===== src/rtl/fetch_sequencer.sv =====
// rtl/fetch_sequencer.sv - run-control sequencer generating the fetch-enable strobe
module fetch_sequencer #(
    parameter int                    DATA_WIDTH = 32,
    parameter int                    CNT_WIDTH  = 16,
    parameter logic [DATA_WIDTH-1:0] HALT_INSTR = 32'h0000006F
) (
    input  logic                  clk,
    input  logic                  rst,
    input  logic                  start,
    input  logic                  step_mode,
    input  logic                  step_req,
    input  logic                  halt_req,
    input  logic                  resume,
    input  logic [DATA_WIDTH-1:0] InstrF,
    input  logic [DATA_WIDTH-1:0] PCF,
    input  logic                  StallF,
    input  logic                  PCSrcE,
    output logic                  FetchEn,
    output logic                  Running,
    output logic                  Halted,
    output logic [CNT_WIDTH-1:0]  InstrCount,
    output logic [DATA_WIDTH-1:0] HaltPC
);

    typedef enum logic [1:0] {
        IDLE      = 2'd0,
        RUN       = 2'd1,
        STEP_WAIT = 2'd2,
        HALT      = 2'd3
    } state_t;

    localparam logic [CNT_WIDTH-1:0] CNT_ONE = {{(CNT_WIDTH-1){1'b0}}, 1'b1};

    state_t state;
    state_t state_nxt;
    logic   step_pending;
    logic   pending_nxt;
    logic   step_req_q;
    logic   cnt_clr;
    logic   capture;
    logic   acc;
    logic   step_edge;
    logic   halt_det;
    logic   cnt_sat;

    assign FetchEn   = (state == RUN) || ((state == STEP_WAIT) && step_pending);
    assign Running   = (state == RUN) || (state == STEP_WAIT);
    assign Halted    = (state == HALT);
    assign acc       = FetchEn && !StallF;
    assign step_edge = step_req && !step_req_q;
    // A redirect squashes the F-stage instruction, so it must not trigger a halt.
    assign halt_det  = acc && !PCSrcE && (InstrF == HALT_INSTR);
    assign cnt_sat   = (InstrCount == {CNT_WIDTH{1'b1}});

    always_comb begin
        state_nxt   = state;
        pending_nxt = step_pending;
        cnt_clr     = 1'b0;
        capture     = 1'b0;
        case (state)
            IDLE: begin
                if (start) begin
                    state_nxt   = step_mode ? STEP_WAIT : RUN;
                    pending_nxt = 1'b0;
                    cnt_clr     = 1'b1;
                end
            end
            RUN, STEP_WAIT: begin
                if (halt_req || halt_det) begin
                    state_nxt   = HALT;
                    pending_nxt = 1'b0;
                    capture     = 1'b1;
                end else if (state == RUN) begin
                    if (step_mode) begin
                        state_nxt   = STEP_WAIT;
                        pending_nxt = 1'b0;
                    end
                end else if (step_mode) begin
                    // A new edge wins over the accept, so back-to-back steps are not lost.
                    pending_nxt = step_edge || (step_pending && !acc);
                end else begin
                    state_nxt   = RUN;
                    pending_nxt = 1'b0;
                end
            end
            HALT: begin
                if (resume) begin
                    state_nxt   = step_mode ? STEP_WAIT : RUN;
                    pending_nxt = 1'b0;
                end
            end
            default: begin
                state_nxt   = IDLE;
                pending_nxt = 1'b0;
            end
        endcase
    end

    always_ff @(posedge clk) begin
        if (!rst) begin
            state        <= IDLE;
            step_pending <= 1'b0;
            step_req_q   <= 1'b0;
        end else begin
            state        <= state_nxt;
            step_pending <= pending_nxt;
            step_req_q   <= step_req;
        end
    end

    always_ff @(posedge clk) begin
        if (!rst) begin
            InstrCount <= '0;
        end else if (cnt_clr) begin
            InstrCount <= '0;
        end else if (acc && !cnt_sat) begin
            InstrCount <= InstrCount + CNT_ONE;
        end
    end

    always_ff @(posedge clk) begin
        if (!rst) begin
            HaltPC <= '0;
        end else if (capture) begin
            HaltPC <= PCF;
        end
    end

endmodule


===== config.mk =====
export PLATFORM = ihp-sg13g2
export DESIGN_NAME = fetch_sequencer
export DESIGN_NICKNAME = d
export VERILOG_FILES = /design/src/rtl/fetch_sequencer.sv
export SDC_FILE = /design/constraint.sdc
export NUM_CORES = 1
export LEC_CHECK = 0
export ABC_CLOCK_PERIOD_IN_PS = 1750
export BUFFER_PORTS_ARGS = -buffer_cell sg13g2_buf_2
export CORE_UTILIZATION = 43
export CTS_CLUSTER_SIZE = 6
export DETAILED_ROUTE_END_ITERATION = 7
export PLACE_DENSITY = 0.68
export SLEW_MARGIN = 20
export SYNTH_ARGS = -nofsm -noshare
export SYNTH_HDL_FRONTEND = slang
export SYNTH_SLANG_ARGS = --single-unit

===== constraint.sdc =====
create_clock -name clk -period 1.75 [get_ports clk]
set_input_delay 0.0875 -clock clk [delete_from_list [all_inputs] [get_ports clk]]
set_output_delay 0.0875 -clock clk [all_outputs]
set_load 0.03 [all_outputs]

==> results.py, run 1 <==
metrics = {
    "run_status": {
        "status": "complete, no violations",
    },
    "placed_design": {
        "place.gp.congestion": 0.590,
        "dp_cells": 453,
        "place_hpwl_um": 8320,
        "place_area_sq_um": 6530,
        "portBuffers": 123,
    },
    "clock_tree": {
        "ctsHtreeMaxLevel": 3,
        "clock_sinks": 52,
        "cts_tree": "built",
        "post_cts.repair.setup_buffers": 0,
        "clk_pin_slew_ns": 0.05,
        "cts_root_buf": "buf_4",
        "cts_resized": 0,
        "cts_hold_buf": 0,
        "clockBufferDepth": 2,
        "cts_inserted_buffers": 9,
        "clk-insertion-delay-late_ns": 0.23,
    },
    "power": {
        "p_leak_nw": 321,
        "power_mw": 2.46,
        "vdd_drop_max_uv": 3670,
        "p_per_area_nw_per_um2": 368,
    },
    "synthesis": {
        "netlist_area_sq_um": 5010,
        "syn-instance-count": 274,
        "synth-seq-cells": 52,
        "yosysWarnings": 1,
        "synthDistinctLibCells": 30,
        "avgSynthCellArea_sq_um": 18.3,
        "seq_area_frac_synth_pct": 50.8,
    },
    "grt": {
        "grt_pass1_vias": 2407,
        "grt_max_degree": 9,
        "grt_pass1_wl_um": 15000,
        "antenna_found_initial": 0,
        "grt_use_total_pct": 6.56,
        "grt-ovfl-total": 0,
    },
    "timing": {
        "maxSlewViolCount": 0,
        "hold_viol": 0,
        "clock_skew_ns": 0.00780,
        "setup_viol": 0,
        "fin_crit_ns": 1.39,
        "drv_fanout": 0,
        "grt_setup_unrepaired": "no",
        "worst_pin_slew_ns": 0.264,
        "final.period_utilization_pct": 79.3,
        "relSlewSlack_pct": 89.5,
        "final.setup.tns_ns": 0,
        "max_freq_mhz": 720,
    },
    "drt": {
        "postRouteAntennaNets": 0,
        "topRoutingLayerUsed": "Metal4",
        "wl_metal4_um": 49,
        "via_per_inst": 4.78,
        "first_pass_iters": 4,
        "routed-wl-metal3_um": 4220,
        "first_iter_violations": 67,
        "vias": 2231,
        "wl_per_cell_um": 21.0,
        "wirelength_um": 9810,
        "metal2_length_um": 5540,
        "drcViolationCount": 0,
    },
    "finish": {
        "finalNetCount": 538,
        "drive_above_1_share_pct": 30.6,
        "final_common_cell": "buf_2",
        "fin_cells": 467,
        "final_cell_mix": "buf_2, and2_1, dfrbpq_1, tiehi, mux2_1",
        "areaGrowthSynthToFinish_pct": 33.6,
        "antenna_cells": 0,
        "fin_area_sq_um": 6700,
    },
    "critical_path": {
        "path_cells": "nand3b_1 -> a21o_1 -> a21oi_1 -> nand4_1 -> xor2_1 -> nor2_1",
        "cp-start-kind": "flop",
        "r2r_start": "state[1]",
        "end_kind": "flop",
        "critPathKind": "reg -> reg",
        "cp_slowest_stage_delay_ns": 0.27,
        "critical_path.max_fanout": 8,
        "worst_path_max_delay_cell": "dfrbpq_1",
        "required_ns": 1.86,
        "cp-startpoint": "state[1]",
        "arrival_ns": 1.50,
    },
    "worst_hold_path": {
        "hp-start": "step_mode",
        "hold_class": "in -> reg",
    },
    "floorplan": {
        "die_h_um": 143,
        "num_tap_cells": 0,
        "die_w_um": 143,
        "ioPinCount": 124,
        "dieArea_sq_um": 20400,
        "coreArea_sq_um": 11400,
        "initial_utilization_pct": 44.0,
        "num_rows": 28,
    },
    "run": {
        "cap_violations": 0,
    },
}
==> Yosys cell counts <==
library cell	n	area [sq um]
or4_1	5	72.6
nor2b_1	1	9.07
or2_1	1	9.07
a21oi_2	2	29.0
tiehi	1	7.26
or3_1	2	25.4
inv_1	7	38.1
nand2b_1	7	63.5
o21ai_1	5	45.4
and2_1	66	599
buf_1	9	65.3
nor4_2	3	65.3
mux2_1	32	581
xnor2_1	6	87.1
and3_1	2	25.4
nand3_1	5	45.4
nand3b_1	2	25.4
nor2_1	22	160
a21oi_1	6	54.4
and4_1	2	29.0
nor2_2	1	10.9
nand2_1	8	58.1
dfrbpq_1	52	2550
a21o_1	1	12.7
buf_8	3	70.8
nand4_1	5	54.4
xor2_1	9	131
nor3_1	7	63.5
nor3_2	1	16.3
nor4_1	1	10.9
==> through the flow <==
step / utilization, % / hold WS, ns / setup slack (ns)
2_1_floorplan: - / 0.179 / 0.482
3_3_place_gp: 57.4 / 0.255 / 0.268
3_5_place_dp: 57.4 / 0.258 / 0.239
4_1_cts: 58.7 / 0.00509 / 0.335
5_1_grt: 58.8 / 0.0706 / 0.231
6_report: 58.8 / 0.0886 / 0.362
==> path summary, 6_finish.rpt <==
kind,to,cells after the start,slack [ns]
setup / recovery,InstrCount[3],6,0.36
hold reg to reg,step_pending,2,0.30
setup reg to reg,InstrCount[3],6,0.36
hold / removal,state[1],3,0.09
==> worst max-delay path: cells and delay by family (launching register included) <==
kind	cells	cell delay [ns]
flops	1	0.27
compound gates	2	0.45
simple gates	3	0.41
xor+xnor	1	0.12
==> report_power, final <==
part	internal [mW]	switching [mW]	total (mW)
registers	1.67	0.0204	1.69
clock network	0.196	0.247	0.444
logic	0.166	0.161	0.327
==> cell type report <==
| class | instances | area, sq um |
|---|---|---|
| fill | 657 | 4680 |
| sequential | 52 | 2550 |
| tie | 52 | 377 |
| multi-input combinational | 202 | 2280 |
| clock buffer | 9 | 131 |
| inverter | 7 | 38.1 |
| clock inverter | 4 | 21.8 |
| timing repair buffer | 141 | 1300 |
==> cells by family (layout without fill, tap and decap cells) <==
logic type,count (synthesis),in the layout,synth area share [%]
xor gates and xnor gates,15,15,4.34
AOI/OAI and AO/OA,14,14,2.82
muxes,32,32,11.6
other,1,52,0.145
buffers and inverters,19,161,3.48
and+or+nand+nor,141,141,26.8
DFF,52,52,50.8
==> state kept, by name (all words and copies together), names as in the netlist <==
name	flops
state	2
step_pending	1
HaltPC	32
InstrCount	16
step_req_q	1
==> metal layers <==
layer | up-vias | GRT usage (%)
Metal5 | - | 0
Metal4 | 0 | 0
Metal3 | 11 | 10.4
Metal2 | 933 | 16.5
Metal1 | 1287 | -
No activity file was read; power rests on OpenSTA's default activity.
==> run 2, diff against run 1 <==
--- a/config.mk
+++ b/config.mk
@@ -5,7 +5,7 @@
 export SDC_FILE = /design/constraint.sdc
 export NUM_CORES = 1
 export LEC_CHECK = 0
-export ABC_CLOCK_PERIOD_IN_PS = 1750
+export ABC_CLOCK_PERIOD_IN_PS = 1300
 export BUFFER_PORTS_ARGS = -buffer_cell sg13g2_buf_2
 export CORE_UTILIZATION = 43
 export CTS_CLUSTER_SIZE = 6
==> constraint.sdc (replaced) <==
create_clock -name clk -period 1.3 [get_ports clk]
set_input_delay 0.065 -clock clk [delete_from_list [all_inputs] [get_ports clk]]
set_output_delay 0.065 -clock clk [all_outputs]
set_load 0.03 [all_outputs]
==> run 2 against run 1 <==
- critical path type unchanged
- global-route usage is 0.39 points higher
- die area stayed put
- sequential share of layout area is 1.0 points lower
- clock skew is 0.0016 ns lower
- first-iteration DRC count is 33% higher
- clock power is 36% higher
- worst setup slack worse by 0.25 ns
==> results.py, run 2 (synthesis gave the netlist of run 1 again) <==
metrics = {
    "floorplan": {
        "die_w_um": 143,
        "num_tap_cells": 0,
        "num_rows": 28,
        "ioPinCount": 124,
        "dieArea_sq_um": 20400,
        "coreArea_sq_um": 11400,
        "initial_utilization_pct": 44.0,
        "die_h_um": 143,
    },
    "power": {
        "p_int_mw": 2.76,
        "p_per_area_nw_per_um2": 487,
        "p_clk_share_pct": 18.1,
        "sw_frac_of_total_pct": 17.7,
        "p_leak_nw": 316,
        "p_sw_uw": 592,
        "vdd_drop_max_uv": 4240,
        "power_frac_comb_pct": 14.0,
        "power_mw": 3.35,
        "seqPwrFrac_pct": 67.9,
    },
    "finish": {
        "final_cell_mix": "buf_2, and2_1, dfrbpq_1, tiehi, mux2_1",
        "top_register": "HaltPC",
        "fill_cells": 632,
        "fin_cells": 485,
        "multi_input_area_sq_um": 2300,
        "final_common_cell": "buf_2",
        "areaGrowthSynthToFinish_pct": 37.3,
        "reg_top3": "HaltPC x32, InstrCount x16, state x2",
        "finalNetCount": 556,
        "antenna_cells": 0,
        "largest_reg_flops": 32,
        "drive_above_1_share_pct": 30.5,
        "regArea_sq_um": 2550,
    },
    "grt": {
        "grt-ovfl-total": 0,
        "grt_pass1_vias": 2468,
        "grt_use_total_pct": 6.95,
        "grt_max_degree": 9,
        "antenna_found_initial": 0,
        "grt_pass1_wl_um": 15900,
    },
    "timing": {
        "grt_setup_unrepaired": "no",
        "final.setup.tns_ns": 0,
        "setup_viol": 0,
        "final.period_utilization_pct": 91.5,
        "max_freq_mhz": 840,
        "hold_viol": 0,
        "maxSlewViolCount": 0,
        "worst_pin_slew_ns": 0.221,
        "setup_ws_ns": 0.110,
        "drv_fanout": 0,
        "clock_skew_ns": 0.00616,
        "fin_crit_ns": 1.19,
        "relSlewSlack_pct": 91.2,
    },
    "drt": {
        "vias": 2301,
        "first_pass_iters": 4,
        "metal2_length_um": 6150,
        "routed-wl-metal3_um": 4180,
        "wl_metal4_um": 105,
        "first_iter_violations": 89,
        "via_per_inst": 4.74,
        "drcViolationCount": 0,
        "wl_per_cell_um": 21.5,
        "topRoutingLayerUsed": "Metal5",
        "postRouteAntennaNets": 0,
        "wirelength_um": 10400,
    },
    "critical_path": {
        "cp-start-kind": "flop",
        "required_ns": 1.41,
        "cp-startpoint": "InstrCount[2]",
        "reg2reg_to": "InstrCount[13]",
        "critical_path.max_fanout": 4,
        "end_kind": "flop",
        "cp_slowest_stage_delay_ns": 0.25,
        "endpoint": "InstrCount[13]",
        "reg2reg_depth": 6,
        "arrival_ns": 1.30,
        "path_cells": "and4_1 -> nand3_1 -> or4_1 -> nor3_1 -> xnor2_1 -> nor2_1",
        "critPathKind": "reg -> reg",
        "worst_path_max_delay_cell": "or4_1",
        "r2r_setup_slack_ns": 0.11,
        "r2r_start": "InstrCount[2]",
    },
    "clock_tree": {
        "ctsHtreeMaxLevel": 3,
        "clk_pin_slew_ns": 0.05,
        "clock_sinks": 52,
        "post_cts.repair.setup_buffers": 0,
        "cts_root_buf": "buf_4",
        "clk-insertion-delay-late_ns": 0.23,
        "cts_inserted_buffers": 9,
        "clockBufferDepth": 2,
        "cts_tree": "built",
    },
    "run_status": {
        "status": "complete, no violations",
    },
    "placed_design": {
        "dp_cells": 471,
        "post-place-ws_ns": -0.0266,
        "place.gp.congestion": 0.598,
        "place_hpwl_um": 8870,
        "portBuffers": 123,
    },
    "worst_hold_path": {
        "hold_class": "in -> reg",
        "whs_path_depth": 3,
    },
    "run": {
        "cap_violations": 0,
    },
}
[run 2: final cells by class]
cell class,instances,share of cell area (%)
Clock buffer,9,1.90
Tie cell,52,5.48
Timing Repair Buffer,159,21.4
Inverter,7,0.554
Clock inverter,4,0.316
Multi-Input combinational cell,202,33.4
Sequential cell,52,37.0
[run 2: worst min-delay path by stage]
stage,slack [ns],from,endpoint
after floorplan,0.16,step_req,step_req_q
after global placement,0.23,step_req,step_req_q
after detailed placement,0.23,step_req,step_req_q
after CTS,0.05,step_mode,state[1]
after global routing,0.05,step_mode,state[1]
final,0.07,step_mode,state[1]
[run 2: metal layers]
metal	GRT usage [%]	vias up
Metal1	-	1325
Metal2	18.7	953
Metal3	10.1	21
Metal4	0	2
Metal5	0	-
[run 2: power groups by stage]
stage / clock network [mW] / registers, mW / logic (mW)
floorplan: 0 / 2.36 / 0.220
global placement: 0 / 2.30 / 0.464
detailed placement: 0 / 2.31 / 0.470
CTS: 0.640 / 2.27 / 0.473
global route: 0.698 / 2.27 / 0.510
finish: 0.606 / 2.27 / 0.470
[run 2: what timing repair did]
| action | 4_1_cts | 5_1_grt |
|---|---|---|
| hold buffers | 1 | 0 |
| gates resized for setup | 0 | 2 |
| hold endpoints to repair | 1 | 0 |
| endpoints found under the setup margin | 0 | 7 |
[run 2: worst max-delay path, delay by kind of cell (launching register included)]
family | cells | cell delay [ns]
and+or+nand+nor | 5 | 0.74
DFF | 1 | 0.22
xor gates and xnor gates | 1 | 0.11
[run 2: stage by stage]
step / util, % / hold WS, ns / area [sq um]
floorplan: - / 0.156 / 5380
global placement: 58.9 / 0.231 / 6700
detailed placement: 58.9 / 0.235 / 6700
CTS: 60.4 / 0.0531 / 6870
global route: 60.5 / 0.0492 / 6880
finish: 60.5 / 0.0710 / 6880
==> run 3, diff against run 2 <==
--- a/config.mk
+++ b/config.mk
@@ -5,12 +5,13 @@
 export SDC_FILE = /design/constraint.sdc
 export NUM_CORES = 1
 export LEC_CHECK = 0
-export ABC_CLOCK_PERIOD_IN_PS = 1300
+export ABC_AREA = 1
+export ABC_CLOCK_PERIOD_IN_PS = 1100
 export BUFFER_PORTS_ARGS = -buffer_cell sg13g2_buf_2
 export CORE_UTILIZATION = 43
 export CTS_CLUSTER_SIZE = 6
 export DETAILED_ROUTE_END_ITERATION = 7
-export PLACE_DENSITY = 0.68
+export PLACE_DENSITY = 0.69
 export SLEW_MARGIN = 20
 export SYNTH_ARGS = -nofsm -noshare
 export SYNTH_HDL_FRONTEND = slang
==> constraint.sdc (replaced) <==
create_clock -name clk -period 1.1 [get_ports clk]
set_input_delay 0.055 -clock clk [delete_from_list [all_inputs] [get_ports clk]]
set_output_delay 0.055 -clock clk [all_outputs]
set_load 0.03 [all_outputs]
==> run 3 against run 2 <==
- the flow now finishes with violations (setup timing)
- critical path depth grew 6
- maximum frequency shrank 16%
- synthesized cell count grew 17%
- die area shrank 3.8%
- hold slack lost 0.051 ns
- register-to-register slack lost 0.42 ns
==> results.py, run 3 <==
metrics = {
    "run_status": {
        "status": "finished with violations",
        "violations": "setup timing",
    },
    "clock_tree": {
        "clock_sinks": 52,
        "clockBufferDepth": 2,
        "cts_root_buf": "buf_4",
        "cts_tree": "built",
        "clk_pin_slew_ns": 0.05,
        "cts_inserted_buffers": 9,
        "ctsHtreeMaxLevel": 3,
        "clk-insertion-delay-late_ns": 0.23,
    },
    "grt": {
        "grt_pass1_wl_um": 17100,
        "grt_max_degree": 9,
        "grt_pass1_vias": 2799,
        "metal3_usage_pct": 11.7,
        "grt_use_metal2_pct": 20.5,
        "grt-ovfl-total": 0,
        "grt_use_total_pct": 7.79,
        "gr-max-usage-layer": "Metal2",
        "antenna_found_initial": 0,
        "use_metal4_pct": 0,
    },
    "placed_design": {
        "place_hpwl_um": 8920,
        "place.gp.congestion": 0.543,
        "post-place-ws_ns": -0.342,
        "portBuffers": 123,
    },
    "floorplan": {
        "dieArea_sq_um": 19700,
        "die_h_um": 140,
        "die_w_um": 140,
        "ioPinCount": 124,
        "initial_utilization_pct": 44.6,
        "num_rows": 27,
        "num_tap_cells": 0,
        "coreArea_sq_um": 10700,
    },
    "timing": {
        "worst_pin_slew_ns": 0.181,
        "setup_ws_ns": -0.315,
        "max_freq_mhz": 707,
        "final.period_utilization_pct": 129,
        "final.setup.tns_ns": -11.86,
        "setup_viol": 51,
        "maxSlewViolCount": 0,
        "hold_viol": 0,
        "clock_skew_ns": 0.00696,
        "grt_setup_unrepaired": "yes",
        "drv_fanout": 0,
        "relSlewSlack_pct": 92.8,
        "fin_crit_ns": 1.41,
    },
    "synthesis": {
        "yosysMostFrequentCell": "inv_1",
        "synth_ff_type": "dfrbpq_1",
        "synth-seq-cells": 52,
        "avgSynthCellArea_sq_um": 14.8,
        "netlist_area_sq_um": 4760,
        "yosysWarnings": 1,
        "synthDistinctLibCells": 26,
        "ys_top_cells_by_count": "inv_1, dfrbpq_1, a21oi_1",
        "synth_top_area_share_pct": 53.5,
        "seq_area_frac_synth_pct": 53.5,
        "yosysTopAreaCell": "dfrbpq_1",
        "ys_top_cells_by_area": "dfrbpq_1, a21oi_1, o21ai_1",
        "syn-instance-count": 321,
    },
    "critical_path": {
        "endpoint": "InstrCount[4]",
        "cp-start-kind": "flop",
        "worst_path_max_delay_cell": "dfrbpq_2",
        "required_ns": 1.21,
        "cp-startpoint": "InstrCount[1]",
        "r2r_start": "InstrCount[1]",
        "arrival_ns": 1.53,
        "path_cells": "nand2_2 -> nor3_2 -> nand4_1 -> nor3_2 -> nand3_1 -> nor3_2 -> nand3_1 -> buf_4 -> buf_8 -> nand3_1 -> nand2_1 -> nor2_1",
        "r2r_setup_slack_ns": -0.31,
        "critPathKind": "reg -> reg",
        "reg2reg_depth": 12,
        "cp_num_buf_inv": 2,
        "end_kind": "flop",
        "reg2reg_to": "InstrCount[4]",
        "crit_cells": 12,
        "critical_path.max_fanout": 8,
        "cp_slowest_stage_delay_ns": 0.20,
        "path_delay_family": "simple AND/OR/NAND/NOR gates",
    },
    "drt": {
        "first_iter_violations": 144,
        "via_per_inst": 4.67,
        "postRouteAntennaNets": 0,
        "drcViolationCount": 0,
        "vias": 2734,
        "wl_metal4_um": 135,
        "first_pass_iters": 4,
        "metal2_length_um": 6700,
        "routed-wl-metal3_um": 4610,
        "wirelength_um": 11400,
        "wl_per_cell_um": 19.6,
    },
    "power": {
        "p_sw_mw": 1.67,
        "p_clk_share_pct": 12.6,
        "p_per_area_nw_per_um2": 823,
        "vdd_drop_max_uv": 11200,
        "sw_frac_of_total_pct": 27.2,
        "p_leak_nw": 249,
        "power_frac_comb_pct": 35.3,
        "seqPwrFrac_pct": 52.1,
        "p_int_mw": 4.46,
    },
    "finish": {
        "areaGrowthSynthToFinish_pct": 56.5,
        "reg_top3": "HaltPC x32, InstrCount x16, state x2",
        "final_common_cell": "buf_2",
        "top_register": "HaltPC",
        "drive_above_1_share_pct": 33.3,
        "antenna_cells": 0,
        "final_cell_mix": "buf_2, buf_1, inv_1, tiehi, dfrbpq_1",
        "largest_reg_flops": 32,
        "finalNetCount": 653,
    },
    "run": {
        "cap_violations": 0,
    },
    "worst_hold_path": {
        "hold_class": "in -> reg",
        "whs_path_depth": 3,
    },
}
run 3: what timing repair did:
item	4_1_cts	5_1_grt
gates cloned	0	0
setup buffers	13	13
pin swaps	11	14
gates resized for setup	35	22
hold endpoints to repair	1	0
endpoints found under the setup margin	51	52
hold buffers	1	0
run 3: cell type report:
type                    count  area, sq um
clock inverters             4         21.8
clock buffers              12          152
flip-flops and latches     52         2560
repair buffers            211         2170
tie cells                  52          377
multi-input cells         198         1860
fillers                   530         3230
inverters                  56          312
run 3: routing by layer:
layer   up-vias  part of all wire, %
Metal4        0                  1.2
Metal3       26                   40
Metal1     1544                    -
Metal5        -                    0
Metal2     1164                   59
run 3: how the worst min path moves through the flow:
stage               startpoint         end  slack (ns)
floorplan             step_req  step_req_q        0.14
global placement      step_req  step_req_q        0.22
detailed placement    step_req  step_req_q        0.23
CTS                    PCF[15]  HaltPC[15]       0.004
global route            PCF[2]   HaltPC[2]      0.0008
finish                 PCF[23]  HaltPC[23]        0.02
run 3: logic make-up after synthesis:
logic type | Yosys count | synth area share [%]
and+or+nand+nor | 107 | 19.0
AOI/OAI and AO/OA | 86 | 16.6
buffers and inverters | 70 | 9.18
DFF | 52 | 53.5
xor gates and xnor gates | 5 | 1.52
other | 1 | 0.152
run 3: worst register-to-register path: stages (launching register included):
cell,delay (ns)
dfrbpq_2,0.20
nand2_2,0.06
nor3_2,0.09
nand4_1,0.15
nor3_2,0.11
nand3_1,0.13
nor3_2,0.10
nand3_1,0.09
buf_4,0.12
buf_8,0.08
nand3_1,0.04
nand2_1,0.05
nor2_1,0.06
run 3: power by group through the flow:
| stage | sequential (mW) | clock, mW | combinational (mW) |
|---|---|---|---|
| floorplan | 3.53 | 0 | 0.636 |
| global route | 3.22 | 0.880 | 2.34 |
| global placement | 3.22 | 0 | 1.65 |
| CTS | 3.20 | 0.805 | 2.00 |
| finish | 3.20 | 0.773 | 2.17 |
| detailed placement | 3.24 | 0 | 1.67 |
run 3: per-stage QoR:
stage	cell area, sq um	hold WS (ns)	total power [mW]	cells	util (%)
after floorplan	5150	0.138	4.17	372	-
after global placement	6670	0.217	4.87	542	62.4
after detailed placement	6670	0.226	4.90	542	62.4
after CTS	7220	0.00363	6.00	572	67.6
after global routing	7450	0.000801	6.44	585	69.8
final	7450	0.0197	6.14	585	69.8
